The PDK used here is ASAP7 with modified .lib files: the timing, capacitance and power values were changed, while the .lef, .gds and wire RC files are unchanged. All results below are for the modified .lib, and differ from what the original PDK gives.

### src/rtl/uart_pkg.sv
// uart_pkg: constants shared by the UART transmitter and receiver.
// Holds the baud divisor table, the receiver state encoding and the oversampling ratios.
package uart_pkg;

    localparam int OVERSAMPLE = 16;
    localparam int MID_SAMPLE = 8;
    localparam int DIV_W      = 14;

    typedef enum logic [2:0] {IDLE, START, DATA, PARITY, STOP} rx_state_t;

    // clk cycles per 16x sample tick at 50 MHz
    function automatic logic [DIV_W-1:0] baud_div(input logic [2:0] sel);
        case (sel)
            3'b000:  return 14'd10417;
            3'b001:  return 14'd2604;
            3'b010:  return 14'd651;
            3'b011:  return 14'd326;
            3'b100:  return 14'd163;
            3'b101:  return 14'd81;
            3'b110:  return 14'd54;
            default: return 14'd27;
        endcase
    endfunction

endpackage

### src/rtl/baud_controller.sv
// baud_controller: 16x oversample tick generator.
// restart zeroes the phase and latches baud_select for the coming frame.
module baud_controller
    import uart_pkg::*;
(
    input  logic       clk,
    input  logic       reset,
    input  logic [2:0] baud_select,
    input  logic       restart,
    output logic       sample_en
);

    logic [DIV_W-1:0] cnt;
    logic [DIV_W-1:0] div;

    assign sample_en = !restart && cnt == div - 1'b1;

    always_ff @(posedge clk) begin
        if (reset || restart) begin
            cnt <= '0;
            div <= baud_div(baud_select);
        end else begin
            cnt <= sample_en ? '0 : cnt + 1'b1;
        end
    end

endmodule

### src/rtl/uart_receiver.sv
// uart_receiver: 16x oversampled UART receiver with one-cycle valid/error strobes.
// Define UART_RX_PARITY_EN for frames with an even parity bit before the stop bit.
module uart_receiver
    import uart_pkg::*;
#(
    parameter int SYNC_STAGES = 2
) (
    input  logic       clk,
    input  logic       reset,
    input  logic [2:0] baud_select,
    input  logic       Rx_EN,
    input  logic       RxD,
    output logic [7:0] Rx_DATA,
    output logic       Rx_VALID,
    output logic       Rx_FERROR,
    output logic       Rx_PERROR
);

    localparam logic [3:0] MID_LAST = 4'(MID_SAMPLE - 1);
    localparam logic [3:0] BIT_LAST = 4'(OVERSAMPLE - 1);

`ifdef UART_RX_PARITY_EN
    localparam rx_state_t AFTER_DATA = PARITY;
    logic par_bad;
`else
    localparam rx_state_t AFTER_DATA = STOP;
    assign Rx_PERROR = 1'b0;
`endif

    rx_state_t              state;
    logic [SYNC_STAGES-1:0] sync;
    logic [3:0]             tcnt;
    logic [2:0]             bcnt;
    logic [7:0]             shreg;
    logic                   need_high;
    logic                   rx;
    logic                   restart;
    logic                   sample_en;
    logic                   bit_end;

    assign rx      = sync[SYNC_STAGES-1];
    // after a framing error the line must return high first, so a held break yields one frame
    assign restart = state == IDLE && Rx_EN && !rx && !need_high;
    assign bit_end = sample_en && tcnt == BIT_LAST;

    baud_controller u_baud (
        .clk(clk),
        .reset(reset),
        .baud_select(baud_select),
        .restart(restart),
        .sample_en(sample_en)
    );

    always_ff @(posedge clk) begin
        if (reset) begin
            sync      <= '1;
            state     <= IDLE;
            tcnt      <= '0;
            bcnt      <= '0;
            shreg     <= '0;
            need_high <= 1'b0;
            Rx_DATA   <= '0;
            Rx_VALID  <= 1'b0;
            Rx_FERROR <= 1'b0;
`ifdef UART_RX_PARITY_EN
            Rx_PERROR <= 1'b0;
            par_bad   <= 1'b0;
`endif
        end else begin
            sync      <= {sync[SYNC_STAGES-2:0], RxD};
            Rx_VALID  <= 1'b0;
            Rx_FERROR <= 1'b0;
`ifdef UART_RX_PARITY_EN
            Rx_PERROR <= 1'b0;
`endif
            if (sample_en) tcnt <= tcnt == BIT_LAST ? '0 : tcnt + 1'b1;
            if (state != IDLE && !Rx_EN) state <= IDLE;
            else case (state)
                IDLE: begin
                    if (rx) need_high <= 1'b0;
                    if (restart) begin
                        state <= START;
                        tcnt  <= '0;
                        bcnt  <= '0;
                    end
                end
                START: if (sample_en && tcnt == MID_LAST) begin
                    tcnt  <= '0;
                    state <= rx ? IDLE : DATA;
                end
                DATA: if (bit_end) begin
                    shreg <= {rx, shreg[7:1]};
                    bcnt  <= bcnt + 1'b1;
                    if (bcnt == 3'd7) state <= AFTER_DATA;
                end
`ifdef UART_RX_PARITY_EN
                PARITY: if (bit_end) begin
                    par_bad <= rx ^ (^shreg);
                    state   <= STOP;
                end
`endif
                STOP: if (bit_end) begin
                    Rx_DATA   <= shreg;
                    Rx_FERROR <= !rx;
                    need_high <= !rx;
`ifdef UART_RX_PARITY_EN
                    Rx_VALID  <= rx && !par_bad;
                    Rx_PERROR <= par_bad;
`else
                    Rx_VALID  <= rx;
`endif
                    state     <= IDLE;
                end
                default: state <= IDLE;
            endcase
        end
    end

endmodule

### config.mk
export PLATFORM = asap7
export DESIGN_NAME = uart_receiver
export DESIGN_NICKNAME = d
export VERILOG_FILES = /design/src/rtl/uart_pkg.sv /design/src/rtl/baud_controller.sv /design/src/rtl/uart_receiver.sv
export SDC_FILE = /design/constraint.sdc
export NUM_CORES = 1
export LEC_CHECK = 0
export ABC_AREA = 1
export BUFFER_PORTS_ARGS = -buffer_cell BUFx4_ASAP7_75t_R
export CAP_MARGIN = 20
export CORE_UTILIZATION = 35
export CORNER = WC
export DETAILED_ROUTE_END_ITERATION = 10
export GPL_ROUTABILITY_DRIVEN = 0
export SLEW_MARGIN = 20
export SYNTH_ARGS = -nofsm -noshare
export SYNTH_HDL_FRONTEND = slang
export SYNTH_HIERARCHICAL = 1
export SYNTH_MINIMUM_KEEP_SIZE = 0
export SYNTH_SLANG_ARGS = --single-unit
export WC_NLDM_LIB_FILES = /design/modified/asap7sc7p5t_AO_RVT_SS_nldm_211120.lib /design/modified/asap7sc7p5t_INVBUF_RVT_SS_nldm_220122.lib /design/modified/asap7sc7p5t_OA_RVT_SS_nldm_211120.lib /design/modified/asap7sc7p5t_SIMPLE_RVT_SS_nldm_211120.lib /design/modified/asap7sc7p5t_SEQ_RVT_SS_nldm_220123.lib
### constraint.sdc
# times in ps, capacitances in fF
create_clock -name clk -period 1120 [get_ports clk]
set_input_delay 56 -clock clk [delete_from_list [all_inputs] [get_ports clk]]
set_output_delay 56 -clock clk [all_outputs]
set_load 1 [all_outputs]
### asap7_excerpts/config.mk
# From asap7/config.mk (excerpt)
# A value set with ?= is a default, which the design's own settings replace.
export DONT_USE_CELLS          = *x1p*_ASAP7* *xp*_ASAP7*
export DONT_USE_CELLS          += SDF* ICG*
export PLACE_DENSITY ?= 0.60
export MIN_ROUTING_LAYER       ?= M2
export MIN_CLK_ROUTING_LAYER   ?= M4
export MAX_ROUTING_LAYER       ?= M7
### asap7_excerpts/tech.lef
# From asap7/lef/asap7_tech_1x_201209.lef (excerpt)
LAYER M2
  TYPE ROUTING ;
  DIRECTION HORIZONTAL ;
  WIDTH 0.018 ;
  PITCH 0.045 0.036 ;
END M2
LAYER M3
  TYPE ROUTING ;
  DIRECTION VERTICAL ;
  PITCH 0.036 ;
  WIDTH 0.018 ;
END M3
LAYER M4
  TYPE ROUTING ;
  DIRECTION HORIZONTAL ;
  PITCH 0.048 ;
  WIDTH 0.024 ;
END M4
LAYER M5
  TYPE ROUTING ;
  DIRECTION VERTICAL ;
  PITCH 0.048 ;
  WIDTH 0.024 ;
END M5
LAYER M6
  TYPE ROUTING ;
  DIRECTION HORIZONTAL ;
  PITCH 0.064 ;
  WIDTH 0.032 ;
END M6
LAYER M7
  TYPE ROUTING ;
  DIRECTION VERTICAL ;
  PITCH 0.064 ;
  WIDTH 0.032 ;
  TYPE ROUTING ;
  DIRECTION VERTICAL ;
END M7
# From asap7/lef/asap7sc7p5t_28_R_1x_220121a.lef (excerpt)
SITE asap7sc7p5t
  CLASS CORE ;
  SIZE 0.054 BY 0.270 ;
END asap7sc7p5t
### asap7_excerpts/setRC.tcl
# From asap7/setRC.tcl (excerpt)
# Resistance in kohm and capacitance in fF, per um of wire. Final timing uses extracted values instead.
set_layer_rc -layer M2 -resistance 4.62311E-02 -capacitance 1.84542E-01
set_layer_rc -layer M3 -resistance 3.63251E-02 -capacitance 1.53955E-01
set_layer_rc -layer M4 -resistance 2.03083E-02 -capacitance 1.89434E-01
set_layer_rc -layer M5 -resistance 1.93005E-02 -capacitance 1.71593E-01
set_layer_rc -layer M6 -resistance 1.18619E-02 -capacitance 1.76146E-01
set_layer_rc -layer M7 -resistance 1.25311E-02 -capacitance 1.47030E-01
set_wire_rc -signal -resistance 3.23151E-02 -capacitance 1.73323E-01
set_wire_rc -clock -resistance 5.13971E-02 -capacitance 1.44549E-01
### asap7_excerpts/modified/cells.lib
/* modified .lib: these are not the original PDK's values */
/* An excerpt, not the whole library; the values are the modified ones that the flow read. Cells:
   for some kinds of gate, the type with the most instances after synthesis of the first run. It
   also covers part of the worst setup path after layout of the first run. Some of that path's arcs
   have their delay table, with only the index points near the path's slews and loads. Where several
   tables fit an arc's edges, the slowest sets its delay; tables that set no delay on this path are
   left out. Further tables are examples, with their first few index points only. All files have the
   units and conditions of the first. Everything else is left out. */
/* /design/modified/asap7sc7p5t_AO_RVT_SS_nldm_211120.lib (modified) */
library (asap7sc7p5t_AO_RVT_SS_nldm_211120) {
  delay_model : table_lookup;
  capacitive_load_unit (1,ff);
  leakage_power_unit : "1pW";
  time_unit : "1ps";
  voltage_unit : "1V";
  input_threshold_pct_fall : 50;
  input_threshold_pct_rise : 50;
  nom_voltage : 0.63;
  output_threshold_pct_fall : 50;
  output_threshold_pct_rise : 50;
  slew_lower_threshold_pct_fall : 10;
  slew_lower_threshold_pct_rise : 10;
  slew_upper_threshold_pct_fall : 90;
  slew_upper_threshold_pct_rise : 90;
  lu_table_template (delay_template_7x7_x1) {
    variable_1 : input_net_transition;
    variable_2 : total_output_net_capacitance;
  }
  cell (AOI21x1_ASAP7_75t_R) {
    area : 0.11664;
    leakage_power () {
      value : 1085.26;
    }
    pin (Y) {
      direction : output;
      function : "(!A1 * !B) + (!A2 * !B)";
      timing () {
        related_pin : "B";
        timing_sense : negative_unate;
        timing_type : combinational;
        when : "(A1 * !A2)";
        cell_rise (delay_template_7x7_x1) {
          index_1 ("20, 40");
          index_2 ("0.36, 0.72");
          values ( \
            "13.8238, 15.7782", \
            "17.3424, 19.9219" \
          );
        }
      }
    }
    pin (A1) {
      direction : input;
      capacitance : 1.16328;
    }
    pin (A2) {
      direction : input;
      capacitance : 1.00045;
    }
    pin (B) {
      direction : input;
      capacitance : 1.20498;
    }
  }
}
/* /design/modified/asap7sc7p5t_INVBUF_RVT_SS_nldm_220122.lib (modified) */
library (asap7sc7p5t_INVBUF_RVT_SS_nldm_211120) {
  lu_table_template (delay_template_7x7_x1) {
    variable_1 : input_net_transition;
    variable_2 : total_output_net_capacitance;
  }
  power_lut_template (power_template_7x7_x1) {
    variable_1 : input_transition_time;
    variable_2 : total_output_net_capacitance;
  }
  cell (BUFx2_ASAP7_75t_R) {
    area : 0.0729;
    leakage_power () {
      value : 1546.44;
    }
    pin (Y) {
      direction : output;
      function : "A";
      timing () {
        related_pin : "A";
        timing_sense : positive_unate;
        timing_type : combinational;
        cell_rise (delay_template_7x7_x1) {
          index_1 ("5, 10");
          index_2 ("1.44, 2.88");
          values ( \
            "22.9427, 27.9225", \
            "24.7259, 29.7281" \
          );
        }
      }
    }
    pin (A) {
      direction : input;
      capacitance : 0.4052;
    }
  }
  cell (INVx1_ASAP7_75t_R) {
    area : 0.04374;
    leakage_power () {
      value : 523.297;
    }
    pin (Y) {
      direction : output;
      function : "!A";
      timing () {
        related_pin : "A";
        timing_sense : negative_unate;
        timing_type : combinational;
        cell_rise (delay_template_7x7_x1) {
          index_1 ("5, 10, 20, 40");
          index_2 ("0.72, 1.44");
          values ( \
            "5.96162, 8.77398", \
            "7.0233, 9.85506", \
            "9.126, 12.0173", \
            "12.1006, 16.0957" \
          );
        }
      }
      internal_power () {
        related_pin : "A";
        rise_power (power_template_7x7_x1) {
          index_1 ("5, 10");
          index_2 ("0.72, 1.44, 2.88");
          values ( \
            "0.0469804, 0.0477057, 0.0482212", \
            "0.0456374, 0.0466712, 0.0472789" \
          );
        }
      }
    }
    pin (A) {
      direction : input;
      capacitance : 0.64243;
    }
  }
}
/* /design/modified/asap7sc7p5t_OA_RVT_SS_nldm_211120.lib (modified) */
library (asap7sc7p5t_OA_RVT_SS_nldm_211120) {
  lu_table_template (delay_template_7x7_x1) {
    variable_1 : input_net_transition;
    variable_2 : total_output_net_capacitance;
  }
  cell (OAI21x1_ASAP7_75t_R) {
    area : 0.11664;
    leakage_power () {
      value : 1584.64;
    }
    pin (Y) {
      direction : output;
      function : "(!A1 * !A2) + (!B)";
      timing () {
        related_pin : "A2";
        timing_sense : negative_unate;
        timing_type : combinational;
        cell_fall (delay_template_7x7_x1) {
          index_1 ("80, 160");
          index_2 ("0.72, 1.44");
          values ( \
            "21.6783, 26.0834", \
            "28.4072, 34.432" \
          );
        }
      }
    }
    pin (A1) {
      direction : input;
      capacitance : 0.945981;
    }
    pin (A2) {
      direction : input;
      capacitance : 0.804418;
    }
    pin (B) {
      direction : input;
      capacitance : 1.07416;
    }
  }
}
/* /design/modified/asap7sc7p5t_SIMPLE_RVT_SS_nldm_211120.lib (modified) */
library (asap7sc7p5t_SIMPLE_RVT_SS_nldm_211120) {
  lu_table_template (delay_template_7x7_x1) {
    variable_1 : input_net_transition;
    variable_2 : total_output_net_capacitance;
  }
  power_lut_template (power_template_7x7_x1) {
    variable_1 : input_transition_time;
    variable_2 : total_output_net_capacitance;
  }
  cell (AND3x1_ASAP7_75t_R) {
    area : 0.08748;
    leakage_power () {
      value : 995.148;
    }
    pin (Y) {
      direction : output;
      function : "(A * B * C)";
      timing () {
        related_pin : "A";
        timing_sense : positive_unate;
        timing_type : combinational;
        cell_fall (delay_template_7x7_x1) {
          index_1 ("10, 20");
          index_2 ("0.72, 1.44");
          values ( \
            "14.3953, 16.9272", \
            "16.6226, 19.2174" \
          );
        }
      }
    }
    pin (A) {
      direction : input;
      capacitance : 0.427961;
    }
    pin (B) {
      direction : input;
      capacitance : 0.398684;
    }
    pin (C) {
      direction : input;
      capacitance : 0.398068;
    }
  }
  cell (NAND2x1_ASAP7_75t_R) {
    area : 0.08748;
    leakage_power () {
      value : 897.512;
    }
    pin (Y) {
      direction : output;
      function : "(!A) + (!B)";
      timing () {
        related_pin : "A";
        timing_sense : negative_unate;
        timing_type : combinational;
        cell_rise (delay_template_7x7_x1) {
          index_1 ("5, 10");
          index_2 ("0.72, 1.44, 2.88");
          values ( \
            "13.4356, 17.6959, 26.0369", \
            "14.9114, 19.2082, 27.5839" \
          );
        }
      }
    }
    pin (A) {
      direction : input;
      capacitance : 1.06363;
    }
    pin (B) {
      direction : input;
      capacitance : 1.06311;
    }
  }
  cell (NOR2x1_ASAP7_75t_R) {
    area : 0.08748;
    leakage_power () {
      value : 1298.43;
    }
    pin (Y) {
      direction : output;
      function : "(!A * !B)";
      timing () {
        related_pin : "B";
        timing_sense : negative_unate;
        timing_type : combinational;
        cell_rise (delay_template_7x7_x1) {
          index_1 ("10, 20");
          index_2 ("0.72, 1.44, 2.88");
          values ( \
            "10.5266, 14.2445, 21.5037", \
            "12.8808, 16.5727, 23.8845" \
          );
        }
      }
    }
    pin (A) {
      direction : input;
      capacitance : 0.752164;
    }
    pin (B) {
      direction : input;
      capacitance : 0.764523;
    }
  }
  cell (OR2x2_ASAP7_75t_R) {
    area : 0.08748;
    leakage_power () {
      value : 1612.38;
    }
    pin (Y) {
      direction : output;
      function : "(A) + (B)";
      timing () {
        related_pin : "A";
        timing_sense : positive_unate;
        timing_type : combinational;
        cell_rise (delay_template_7x7_x1) {
          index_1 ("5, 10");
          index_2 ("1.44, 2.88, 5.76");
          values ( \
            "21.4688, 25.8358, 33.7396", \
            "23.0186, 27.3814, 35.3101" \
          );
        }
      }
    }
    pin (A) {
      direction : input;
      capacitance : 0.41154;
    }
    pin (B) {
      direction : input;
      capacitance : 0.423534;
    }
  }
  cell (TIELOx1_ASAP7_75t_R) {
    area : 0.04374;
    leakage_power () {
      value : 1.01891;
    }
    pin (L) {
      direction : output;
      function : "0";
    }
  }
  cell (XOR2x2_ASAP7_75t_R) {
    area : 0.16038;
    leakage_power () {
      value : 2666.14;
    }
    pin (Y) {
      direction : output;
      function : "(A * !B) + (!A * B)";
      timing () {
        related_pin : "A";
        timing_sense : positive_unate;
        timing_type : combinational;
        when : "!B";
        cell_rise (delay_template_7x7_x1) {
          index_1 ("5, 10");
          index_2 ("1.44, 2.88");
          values ( \
            "18.1421, 21.4954", \
            "18.9421, 22.2882" \
          );
        }
      }
      internal_power () {
        related_pin : "B";
        when : "!A";
        rise_power (power_template_7x7_x1) {
          index_1 ("5, 10");
          index_2 ("1.44, 2.88, 5.76");
          values ( \
            "0.145579, 0.150032, 0.155037", \
            "0.144686, 0.148959, 0.154004" \
          );
        }
      }
    }
    pin (A) {
      direction : input;
      capacitance : 0.677804;
    }
    pin (B) {
      direction : input;
      capacitance : 0.720925;
    }
  }
}
/* /design/modified/asap7sc7p5t_SEQ_RVT_SS_nldm_220123.lib (modified) */
library (asap7sc7p5t_SEQ_RVT_SS_nldm_220123) {
  lu_table_template (delay_template_7x7) {
    variable_1 : input_net_transition;
    variable_2 : total_output_net_capacitance;
  }
  power_lut_template (passive_power_template_7x1) {
    variable_1 : input_transition_time;
  }
  cell (DFFHQNx1_ASAP7_75t_R) {
    area : 0.2916;
    leakage_power () {
      value : 2676;
    }
    pin (QN) {
      direction : output;
      function : "IQN";
      timing () {
        related_pin : "CLK";
        timing_sense : non_unate;
        timing_type : rising_edge;
        cell_fall (delay_template_7x7) {
          index_1 ("20, 40, 80");
          index_2 ("2.88, 5.76");
          values ( \
            "66.0747, 79.221", \
            "70.7878, 83.9364", \
            "78.119, 91.2663" \
          );
        }
      }
    }
    pin (CLK) {
      direction : input;
      capacitance : 0.410907;
      internal_power () {
        when : "(!D * !QN)";
        fall_power (passive_power_template_7x1) {
          index_1 ("5, 10");
          values ( \
            "0.392633, 0.390803" \
          );
        }
      }
    }
    pin (D) {
      direction : input;
      capacitance : 0.482748;
    }
    ff (IQN,IQNN) {
      clocked_on : "CLK";
      next_state : "!D";
    }
  }
}
(results with the modified .lib)
Use of the excerpt's cells after synthesis of the first run:

Instances and area
* INVx1: count 69, area 3.018 µm²
* DFFHQNx1: count 57, area 16.621 µm²
* AND3x1: count 30, area 2.624 µm²
* XOR2x2: count 23, area 3.689 µm²
* NOR2x1: count 21, area 1.837 µm²
* AOI21x1: count 14, area 1.633 µm²
* OAI21x1: count 13, area 1.516 µm²
* BUFx2: count 12, area 0.875 µm²
* NAND2x1: count 11, area 0.962 µm²
* OR2x2: count 1, area 0.087 µm²
* TIELOx1: count 1, area 0.044 µm²
* types not in the excerpt (25): count 118, area 16.898 µm²
* total: count 370, area 49.805 µm²

Cell delays on the worst setup path of the routed design of the first run:

Extracted parasitics: loads include the wires, and delays are computed at the effective capacitance, not at the whole load.

* path kind: register to register
* clock arrival at the launching flip-flop: 80.7 ps

Arcs
* DFFHQNx1: timing arc CLK -> QN, transitions rise -> fall, wire delay to the input 0.0 ps, input slew 29.1 ps, load capacitance 4.18 fF, cell delay 73.9 ps
* AND2x4: timing arc B -> Y, transitions fall -> fall, wire delay to the input 0.4 ps, input slew 48.2 ps, load capacitance 3.36 fF, cell delay 27.5 ps
* AND3x1: timing arc A -> Y, transitions fall -> fall, wire delay to the input 0.2 ps, input slew 11.0 ps, load capacitance 0.72 fF, cell delay 14.6 ps
* INVx1: timing arc A -> Y, transitions fall -> rise, wire delay to the input 0.1 ps, input slew 8.7 ps, load capacitance 1.39 fF, cell delay 9.4 ps
* NOR2x1: timing arc B -> Y, transitions rise -> fall, wire delay to the input 0.1 ps, input slew 14.4 ps, load capacitance 3.48 fF, cell delay 20.9 ps
* INVx1: timing arc A -> Y, transitions fall -> rise, wire delay to the input 0.8 ps, input slew 36.1 ps, load capacitance 1.22 fF, cell delay 14.1 ps
* OAI21x1: timing arc B -> Y, transitions rise -> fall, wire delay to the input 0.1 ps, input slew 16.5 ps, load capacitance 0.83 fF, cell delay 13.7 ps
* NOR2x1: timing arc B -> Y, transitions fall -> rise, wire delay to the input 0.1 ps, input slew 14.6 ps, load capacitance 0.46 fF, cell delay 10.2 ps
* AND2x2: timing arc B -> Y, transitions rise -> rise, wire delay to the input 0.0 ps, input slew 11.6 ps, load capacitance 0.52 fF, cell delay 17.2 ps
* AND3x1: timing arc A -> Y, transitions rise -> rise, wire delay to the input 0.0 ps, input slew 7.9 ps, load capacitance 0.92 fF, cell delay 22.5 ps
* AND4x1: timing arc B -> Y, transitions rise -> rise, wire delay to the input 0.0 ps, input slew 14.7 ps, load capacitance 0.40 fF, cell delay 26.3 ps
* AND2x2: timing arc A -> Y, transitions rise -> rise, wire delay to the input 0.0 ps, input slew 11.9 ps, load capacitance 2.58 fF, cell delay 22.5 ps
* AND3x4: timing arc C -> Y, transitions rise -> rise, wire delay to the input 0.2 ps, input slew 17.2 ps, load capacitance 3.87 fF, cell delay 29.6 ps
* AND4x2: timing arc A -> Y, transitions rise -> rise, wire delay to the input 0.4 ps, input slew 17.0 ps, load capacitance 17.16 fF, cell delay 68.9 ps
* OAI21x1: timing arc A2 -> Y, transitions rise -> fall, wire delay to the input 5.5 ps, input slew 94.7 ps, load capacitance 1.29 fF, cell delay 26.6 ps
* AOI21x1: timing arc B -> Y, transitions fall -> rise, wire delay to the input 0.1 ps, input slew 39.5 ps, load capacitance 0.55 fF, cell delay 18.6 ps

* data arrival time: 505.3 ps
* data required time: 1185.2 ps
* setup slack: 679.9 ps

(results with the modified .lib)
==> qor.txt, run 1 <==
First-pass GRT wire length: 1.19 mm
RSZ-0062 raised after global routing: no
Overall Global Routing Usage: 0.0475
Yosys warnings: 33
Worst EP arrival: 505 ps
Vias in the first global route: 2737
Leak Pwr: 0.536 uW
Maxcap violations: 0
Setup TNS: 0 ps
Die Wd: 13.9 um
ANT cells: 0
Worst skew pair latency: 81 ps
Final WL: 696 um
Post-DP HPWL: 545 um
Maximum VDD drop: 563 uV
Post-synth top area share: 0.334
Post-Synthesis Cells: 370
H-tree level count: 3
CP Data Required Time: 1185 ps
I/O Pins: 18
Syn_area_per_cell: 0.135 um2
Routed wl M4: 35 um
Overall die area: 194 um2
Cts bufs inserted: 9
Area share of and/or/nand/nor cells after synthesis: 0.285
DR iter-0 viols: 44
Port-buffer cells: 16
Die Y: 13.9 um
Final-report setup violation count: 0
Cell taking the most area after synthesis: DFFHQNx1
Wl on M2: 294 um
Largest net degree at the start of global routing: 22
XOR/XNOR Fraction of Synth Area: 0.112
M3 WL: 353 um
Final period util: 0.393
Final net count: 389
Synth Cell Area: 49.8 um2
Largest cells by area after synthesis: DFFHQNx1 (33%), XOR2x2 (7.4%), INVx1 (6.1%), NOR3x2 (5.9%), AND3x1 (5.3%)
Resized cells post-CTS: 0
Largest family of logic cells by synthesized area: simple AND/OR/NAND/NOR gates
CP Capture Type: flop
Compound-Gate Fraction of Synth Area: 0.160
Gr ovfl total: 0
Root Driver: BUFx4
Core area: 138 um2
Hold Path Class: input pin to flop
Max incr delay on CP: 74 ps
CP max-delay cell: DFFHQNx1
Status: complete, no violations
Pwr per Cell Area: 1910 nW/um2
Post-synthesis adder-cell area fraction: 0
Detailed-route via count: 2707
Unique cell type count in the Yosys netlist: 36
Final Skew: 5.80 ps
# rows: 43
Final Max Slew Viols: 0
Clock Tree Buf Depth: 2
Worst hold margin: 6.57 ps
Clk slew on worst S/H paths: 29 ps
Most common cell in the netlist: INVx1
Crit Path Max Fanout: 18
Post-synth top flop: DFFHQNx1
Async set-reset flop share out of synthesis: 0
Syn nets: 377
Starting Density: 0.361
Min Tclk post-route: 440 ps
Final Hold Fails: 0
Clk sinks: 57
Area Growth Syn to Fin: 8.31%
Drt drc: 0
Fraction of layout cells with a size suffix above 1: 0.305
Drt wl/cell: 1.47 um
CTS tree: built
Detailed Routing Iterations Pass 1: 4
CTS hold repair buffers: 0
DRT antenna net count: 0
Seq cells post-synth: 57
Synth top cells by count: INVx1 (69), DFFHQNx1 (57), AND3x1 (30)
Worst Tran Pin Value: 155 ps
WS Path Type: flop to flop
Post-CTS setup buffer count: 0
CP cell instances: AND2x4 -> AND3x1 -> INVx1 -> NOR2x1 -> INVx1 -> OAI21x1 -> NOR2x1 -> AND2x2 -> AND3x1 -> AND4x1 -> AND2x2 -> AND3x4 -> AND4x2 -> OAI21x1 -> AOI21x1
Slew HR: 0.515
Drt via density: 5.72
Register area share after synthesis: 0.334
CP Launch Type: flop
Max Fclk: 2270 MHz
==> cells by family after synthesis <==
group	Yosys count
other cells	1
compound gates	64
flops	57
xor+xnor	34
simple gates	125
buf+inv	89
==> worst paths after layout <==
| path | startpoint | endpoint | slack, ps | cells after the start |
|---|---|---|---|---|
| max reg2reg | state[1] | Rx_DATA[0] | 680 | 15 |
| max | state[1] | Rx_DATA[0] | 680 | 15 |
| min reg2reg | sync[0] | sync[1] | 52 | 1 |
| min | RxD | sync[0] | 7 | 3 |
==> cell usage in the layout (no fill, tap or decap) <==
cell,n
INVx5,1
XNOR2x2,3
AO22x1,1
AND2x4,4
INVx2,1
BUFx12f,2
INVx3,2
AND3x4,2
BUFx2,1
OAI21x1,13
AO32x1,1
AND3x1,30
AND2x2,27
INVx1,69
XOR2x1,8
AOI211x1,10
OR2x2,1
AO21x1,11
AOI221x1,1
OAI22x1,2
DFFHQNx1,57
NOR2x1,21
AND4x2,1
AO31x2,1
BUFx4,27
NAND2x1,11
BUFx6f,2
OA211x2,1
AOI22x1,1
TIELOx1,1
AND4x1,9
BUFx3,1
XOR2x2,23
OR3x1,1
AOI21x1,14
OA22x2,1
NOR3x2,10
OA21x2,7
NOR3x1,8
==> registers in the layout (all words and copies together) (netlist names) <==
register    count
bcnt            3
u_baud/cnt     14
sync            2
u_baud/div     12
Rx_DATA         8
Rx_FERROR       1
Rx_VALID        1
need_high       1
state           3
tcnt            4
shreg           8
==> metrics by stage <==
| stage | total power [uW] | instances | area, um2 | setup slack [ps] | utilization |
|---|---|---|---|---|---|
| 2_1_floorplan | 67.0 | 370 | 49.8 | 705 | - |
| 3_3_place_gp | 69.1 | 454 | 51.7 | 684 | 0.375 |
| 3_5_place_dp | 69.4 | 456 | 52.0 | 675 | 0.377 |
| 4_1_cts | 104 | 472 | 53.9 | 680 | 0.391 |
| 5_1_grt | 107 | 473 | 53.9 | 660 | 0.391 |
| 6_report | 103 | 473 | 53.9 | 680 | 0.391 |
==> cell type report <==
type / count / area, um2
clock buffer: 13 / 1.65
clock inverter: 3 / 0.204
fill: 665 / 84.0
inverter: 70 / 3.12
multi-input combinational: 223 / 27.7
sequential: 57 / 16.6
tap: 86 / 2.51
tie: 1 / 0.0437
timing repair buffer: 20 / 2.08
==> report_power, final <==
part | switching (uW) | internal, uW
combinational | 11.5 | 8.94
sequential | 2.68 | 44.0
clock | 16.7 | 18.5
total | 30.9 | 71.5
==> critical path, delay by kind of cell, from the launching register on <==
kind                   cells  cell delay (ps)
and+or+nand+nor           10              260
DFF                        1               74
buffers and inverters      2               23
AOI/OAI and AO/OA          3               59
==> metal layers <==
layer  share of wire  track usage  up-vias
M1                 -            -     1182
M2              0.42        0.101     1456
M3              0.51       0.0956       54
M4             0.050       0.0199       15
M5             0.017       0.0158        0
M6                 0            0        0
M7                 0            0        -
Power figures use the tool's default switching activity.
==> inputs of run 2 (changes only) <==
Clock period 1120 ps to 419 ps, I/O delays scaled along.
(results with the modified .lib)
==> run 2 against run 1 <==
Sequential share of layout area is 1.1 points lower. Wire length increased by 0.29%. Fmax rose by 11%. Critical endpoint unchanged. Cell count increased by 6.6%. Total power grew to 2.5 times the previous value. Non-clock buffer count up 31.
==> qor.txt, run 2 (same netlist as run 1, synthesis figures left out) <==
Status: complete, no violations
Core area: 138 um2
Net Switching: 85.9 uW
CP Data Required Time: 483 ps
Resized cells post-CTS: 0
Hold Path Class: input pin to flop
Most frequent cells in the layout: INVx1 (69), DFFHQNx1 (57), AND3x1 (30)
Register area: 16.6 um2
Non-Filler Instances: 504
Final Max Slew Viols: 0
Detailed Routing Iterations Pass 1: 2
Sequential share of power: 0.467
Pint: 175 uW
Fraction of layout cells with a size suffix above 1: 0.356
Overall Global Routing Usage: 0.0476
ANT cells: 0
Vias in the first global route: 2815
Clk slew on worst S/H paths: 28 ps
CTS tree: built
Most flops, register: u_baud/cnt
Max Fclk: 2510 MHz
Placed cells: 471
CP Capture Type: flop
Final net count: 420
Worst slack, placed: 9.93 ps
Largest net degree at the start of global routing: 19
Final core occ: 0.406
Worst EP arrival: 462 ps
Gr ovfl total: 0
Pwr per Cell Area: 4660 nW/um2
DRT antenna net count: 0
Final Hold Fails: 0
Final-report setup violation count: 0
Maximum VDD drop: 1520 uV
Die Y: 13.9 um
Leak Pwr: 0.574 uW
Detailed-route via count: 2821
Maxcap violations: 0
CP Launch Type: flop
H-tree level count: 3
I/O Pins: 18
Min Tclk post-route: 398 ps
Drt drc: 0
Root Driver: BUFx4
Clk sinks: 57
Logic pwr share: 0.244
Final Skew: 5.53 ps
RSZ-0062 raised after global routing: no
Number of fill cells: 627
Cts bufs inserted: 9
Drt via density: 5.60
Port-buffer cells: 16
Final WL: 698 um
Clock Power Share: 0.289
# rows: 43
DR iter-0 viols: 30
Overall die area: 194 um2
Area occupied by multi-input gates: 27.7 um2
Slew HR: 0.550
Placed instance area: 53.3 um2
Final period util: 0.949
Post-route cell area: 56.0 um2
Top Registers: u_baud/cnt: 14 flops, u_baud/div: 12 flops
Setup TNS: 0 ps
Starting Density: 0.361
Worst skew pair latency: 80 ps
Post-DP HPWL: 546 um
Commonest non-fill, non-tap cell in the layout: INVx1
Drt wl/cell: 1.38 um
First-pass GRT wire length: 1.21 mm
Max reg flops: 14
Die Wd: 13.9 um
Clock Tree Buf Depth: 2
Crit Path Max Fanout: 17
Final setup margin: 21.3 ps
WS Path Type: flop to flop
Worst Tran Pin Value: 144 ps
Switching share of power: 0.329
Area Growth Syn to Fin: 12.5%
==> run 2: changes by cell type in the layout (fill, tap and decap cells not counted) <==
cell / before / now
BUFx2: 1 / 11
BUFx3: 1 / 23
BUFx12f: 2 / 0
INVx2: 1 / 3
BUFx4: 27 / 25
BUFx6f: 2 / 1
INVx4: 0 / 2
==> run 2: cell type report <==
class	count	area share
flip-flops and latches	57	0.297
clock buffers	9	0.0164
clock inverters	7	0.00885
repair buffers	51	0.0820
inverters	70	0.0557
well taps	86	0.0448
tie cells	1	0.000781
multi-input cells	223	0.495
==> run 2: worst paths after layout <==
check / from / to / slack [ps] / cells past startpoint
worst min register to register: sync[0] / sync[1] / 50 / 1
worst max register to register: state[0] / Rx_DATA[0] / 21 / 15
worst max-delay path: state[0] / Rx_DATA[0] / 21 / 15
worst min-delay path: baud_select[0] / u_baud/div[4] / 7 / 5
==> run 2: metrics by stage <==
stage / power (uW) / hold slack [ps]
detailed placement: 189 / 49.5
global route: 272 / 3.08
finish: 261 / 7.04
global placement: 189 / 50.1
CTS: 264 / 4.89
floorplan: 178 / 23.0
==> run 2: per-layer routing <==
metal  routed length, um  track usage  share of wire  up-vias
M7                     0            0              0        -
M6                     0            0              0        0
M5                     9       0.0107          0.013        0
M4                    37       0.0201          0.053       13
M3                   349       0.0959           0.50       66
M2                   302        0.105           0.43     1501
M1                     -            -              -     1241
==> run 2: worst max-delay path, stage by stage (launching register included) <==
cell	delay (ps)
DFFHQNx1	59
AND2x4	24
AND3x1	15
INVx1	9
NOR2x1	12
INVx1	11
OAI21x1	13
NOR2x1	11
AND2x2	18
AND3x1	23
AND4x1	26
AND2x2	23
AND3x4	30
AND4x2	60
OAI21x1	24
AOI21x1	19
==> run 2: power by group through the flow <==
stage | Sequential (uW) | Combinational (uW) | Clock (uW)
6_report | 122 | 63.6 | 75.4
5_1_grt | 122 | 67.2 | 82.1
4_1_cts | 122 | 63.9 | 78.2
3_5_place_dp | 126 | 62.6 | 0
3_3_place_gp | 126 | 62.6 | 0
2_1_floorplan | 128 | 50.4 | 0
==> run 2: what timing repair did <==
| item | 4_1_cts | 5_1_grt |
|---|---|---|
| hold buffers | 11 | 0 |
| endpoints found under the hold margin | 18 | 0 |
| setup endpoints to repair | 0 | 8 |
| setup buffers | 0 | 6 |
==> inputs of run 3 (changes only) <==
Settings changed: CORE_UTILIZATION 35 to 30.
(results with the modified .lib)
==> run 3 against run 2 <==
Worst setup slack improved by 2.5 ps. Via count increased by 3.0%. Clock skew increased by 0.85 ps. First-iteration DRC count decreased by 13%. Largest cell class unchanged. Largest power group unchanged. Highest routed layer unchanged.
==> qor.txt, run 3 (same netlist as run 1, synthesis figures left out) <==
Most flops, register: u_baud/cnt
H-tree level count: 3
Status: complete, no violations
RR Endpoint: bcnt[2]
FF-to-FF setup slack: 24 ps
Maximum VDD drop: 1530 uV
Commonest non-fill, non-tap cell in the layout: INVx1
Drt wl/cell: 1.45 um
Tot Pwr: 283 uW
Top Registers: u_baud/cnt: 14 flops, u_baud/div: 12 flops
Die Wd: 14.9 um
Largest net degree at the start of global routing: 19
Leak Pwr: 0.589 uW
Number of fill cells: 752
Port-buffer cells: 16
Final-report setup violation count: 0
Starting Density: 0.305
RSZ-0062 raised after global routing: no
DRT antenna net count: 0
Root Driver: BUFx4
Maxcap violations: 0
Cts bufs inserted: 9
Fraction of layout cells with a size suffix above 1: 0.356
Area Growth Syn to Fin: 14.3%
Hold Path Class: input pin to flop
Setup crit start: state[0]
Most frequent cells in the layout: INVx1 (69), DFFHQNx1 (57), AND3x1 (30)
Final Skew: 6.38 ps
Detailed Routing Iterations Pass 1: 3
Detailed-route via count: 2906
Final Max Slew Viols: 0
First-pass GRT wire length: 1.24 mm
Final net count: 421
I/O Pins: 18
Worst slack, placed: 10.3 ps
Reg2reg start: state[0]
ANT cells: 0
Overall die area: 222 um2
Die Y: 14.9 um
Core area: 163 um2
Worst skew pair latency: 80 ps
Min Tclk post-route: 395 ps
Max Fclk: 2530 MHz
Gr ovfl total: 0
Drt via density: 5.66
Clk slew on worst S/H paths: 30 ps
CP Capture Type: flop
CP Launch Type: flop
Wl on M2: 321 um
M3 WL: 363 um
Final period util: 0.943
Routed wl M4: 39 um
Drt drc: 0
WS Path Type: flop to flop
Post-DP HPWL: 552 um
Clk sinks: 57
Max reg flops: 14
Worst EP arrival: 462 ps
Clock Tree Buf Depth: 2
Setup TNS: 0 ps
Overall Global Routing Usage: 0.0422
Depth of the worst register-to-register path: 18
CTS tree: built
Worst setup path end: bcnt[2]
Worst Tran Pin Value: 144 ps
Crit Path Max Fanout: 6
Final setup margin: 23.8 ps
CP Data Required Time: 486 ps
Final Hold Fails: 0
Vias in the first global route: 2836
# rows: 47
Final WL: 745 um
Slew HR: 0.548
DR iter-0 viols: 26
Pwr per Cell Area: 4970 nW/um2
==> run 3: cell count changes in the layout (fill, tap and decap cells not counted) <==
cell | previous run | this run
AND4x1 | 9 | 10
BUFx12f | 0 | 2
BUFx3 | 23 | 22
BUFx4 | 25 | 26
BUFx4f | 0 | 2
BUFx6f | 1 | 2
INVx2 | 3 | 0
INVx4 | 2 | 0
==> run 3: routing by layer <==
layer	vias to the layer above	global-route usage	share of wire
M1	1252	-	-
M2	1553	0.0912	0.43
M3	77	0.0822	0.49
M4	24	0.0187	0.052
M5	0	0.0136	0.028
M6	0	0	0
M7	-	0	0
==> run 3: final cells by class <==
type                            count  area (um2)  area share
Clock buffer                       14        1.78      0.0313
Clock inverter                      2       0.146     0.00256
Inverter                           70        3.12      0.0548
Multi-Input combinational cell    224        27.8       0.489
Sequential cell                    57        16.6       0.292
Tap cell                           94        2.74      0.0482
Tie cell                            1      0.0437    0.000768
Timing Repair Buffer               51        4.65      0.0817
==> run 3: critical path, stage by stage, from the launching register on <==
cell and delay, ps:
DFFHQNx1 59, AND2x4 25, AND3x1 15, INVx1 9
NOR2x1 13, INVx1 11, OAI21x1 13, NOR2x1 11
AND2x2 17, AND3x1 23, AND4x1 27, AND2x2 23
AND3x4 31, OAI21x1 18, NOR2x1 19, AND2x2 20
INVx1 7, AOI21x1 11, BUFx2 26
==> run 3: report_power, final <==
| group | leakage, uW | internal (uW) | switching, uW |
|---|---|---|---|
| combinational | 0.433 | 27.9 | 35.3 |
| sequential | 0.129 | 118 | 4.37 |
| clock | 0.0275 | 52.2 | 44.9 |
| total | 0.589 | 198 | 84.6 |
==> run 3: how the worst min path moves through the flow <==
stage / start / to / cells past startpoint
4_1_cts: baud_select[0] / u_baud/div[4] / 5
3_3_place_gp: sync[0] / sync[1] / 1
5_1_grt: baud_select[0] / u_baud/div[4] / 5
2_1_floorplan: RxD / sync[0] / 2
3_5_place_dp: sync[0] / sync[1] / 1
6_report: baud_select[0] / u_baud/div[4] / 5
==> run 3: metrics by stage <==
step / hold WS, ps / utilization / area [um2] / instances
2_1_floorplan: 23.0 / - / 49.8 / 370
3_3_place_gp: 49.9 / 0.328 / 53.6 / 479
3_5_place_dp: 50.5 / 0.328 / 53.6 / 479
4_1_cts: 4.16 / 0.345 / 56.3 / 506
5_1_grt: 2.82 / 0.349 / 56.9 / 513
6_report: 6.78 / 0.349 / 56.9 / 513
==> run 3: what timing repair did <==
action / 4_1_cts / 5_1_grt
endpoints found under the hold margin: 18 / 0
setup buffers: 0 / 6
resized for setup: 0 / 0
hold buffers: 11 / 0
setup endpoints to repair: 0 / 8
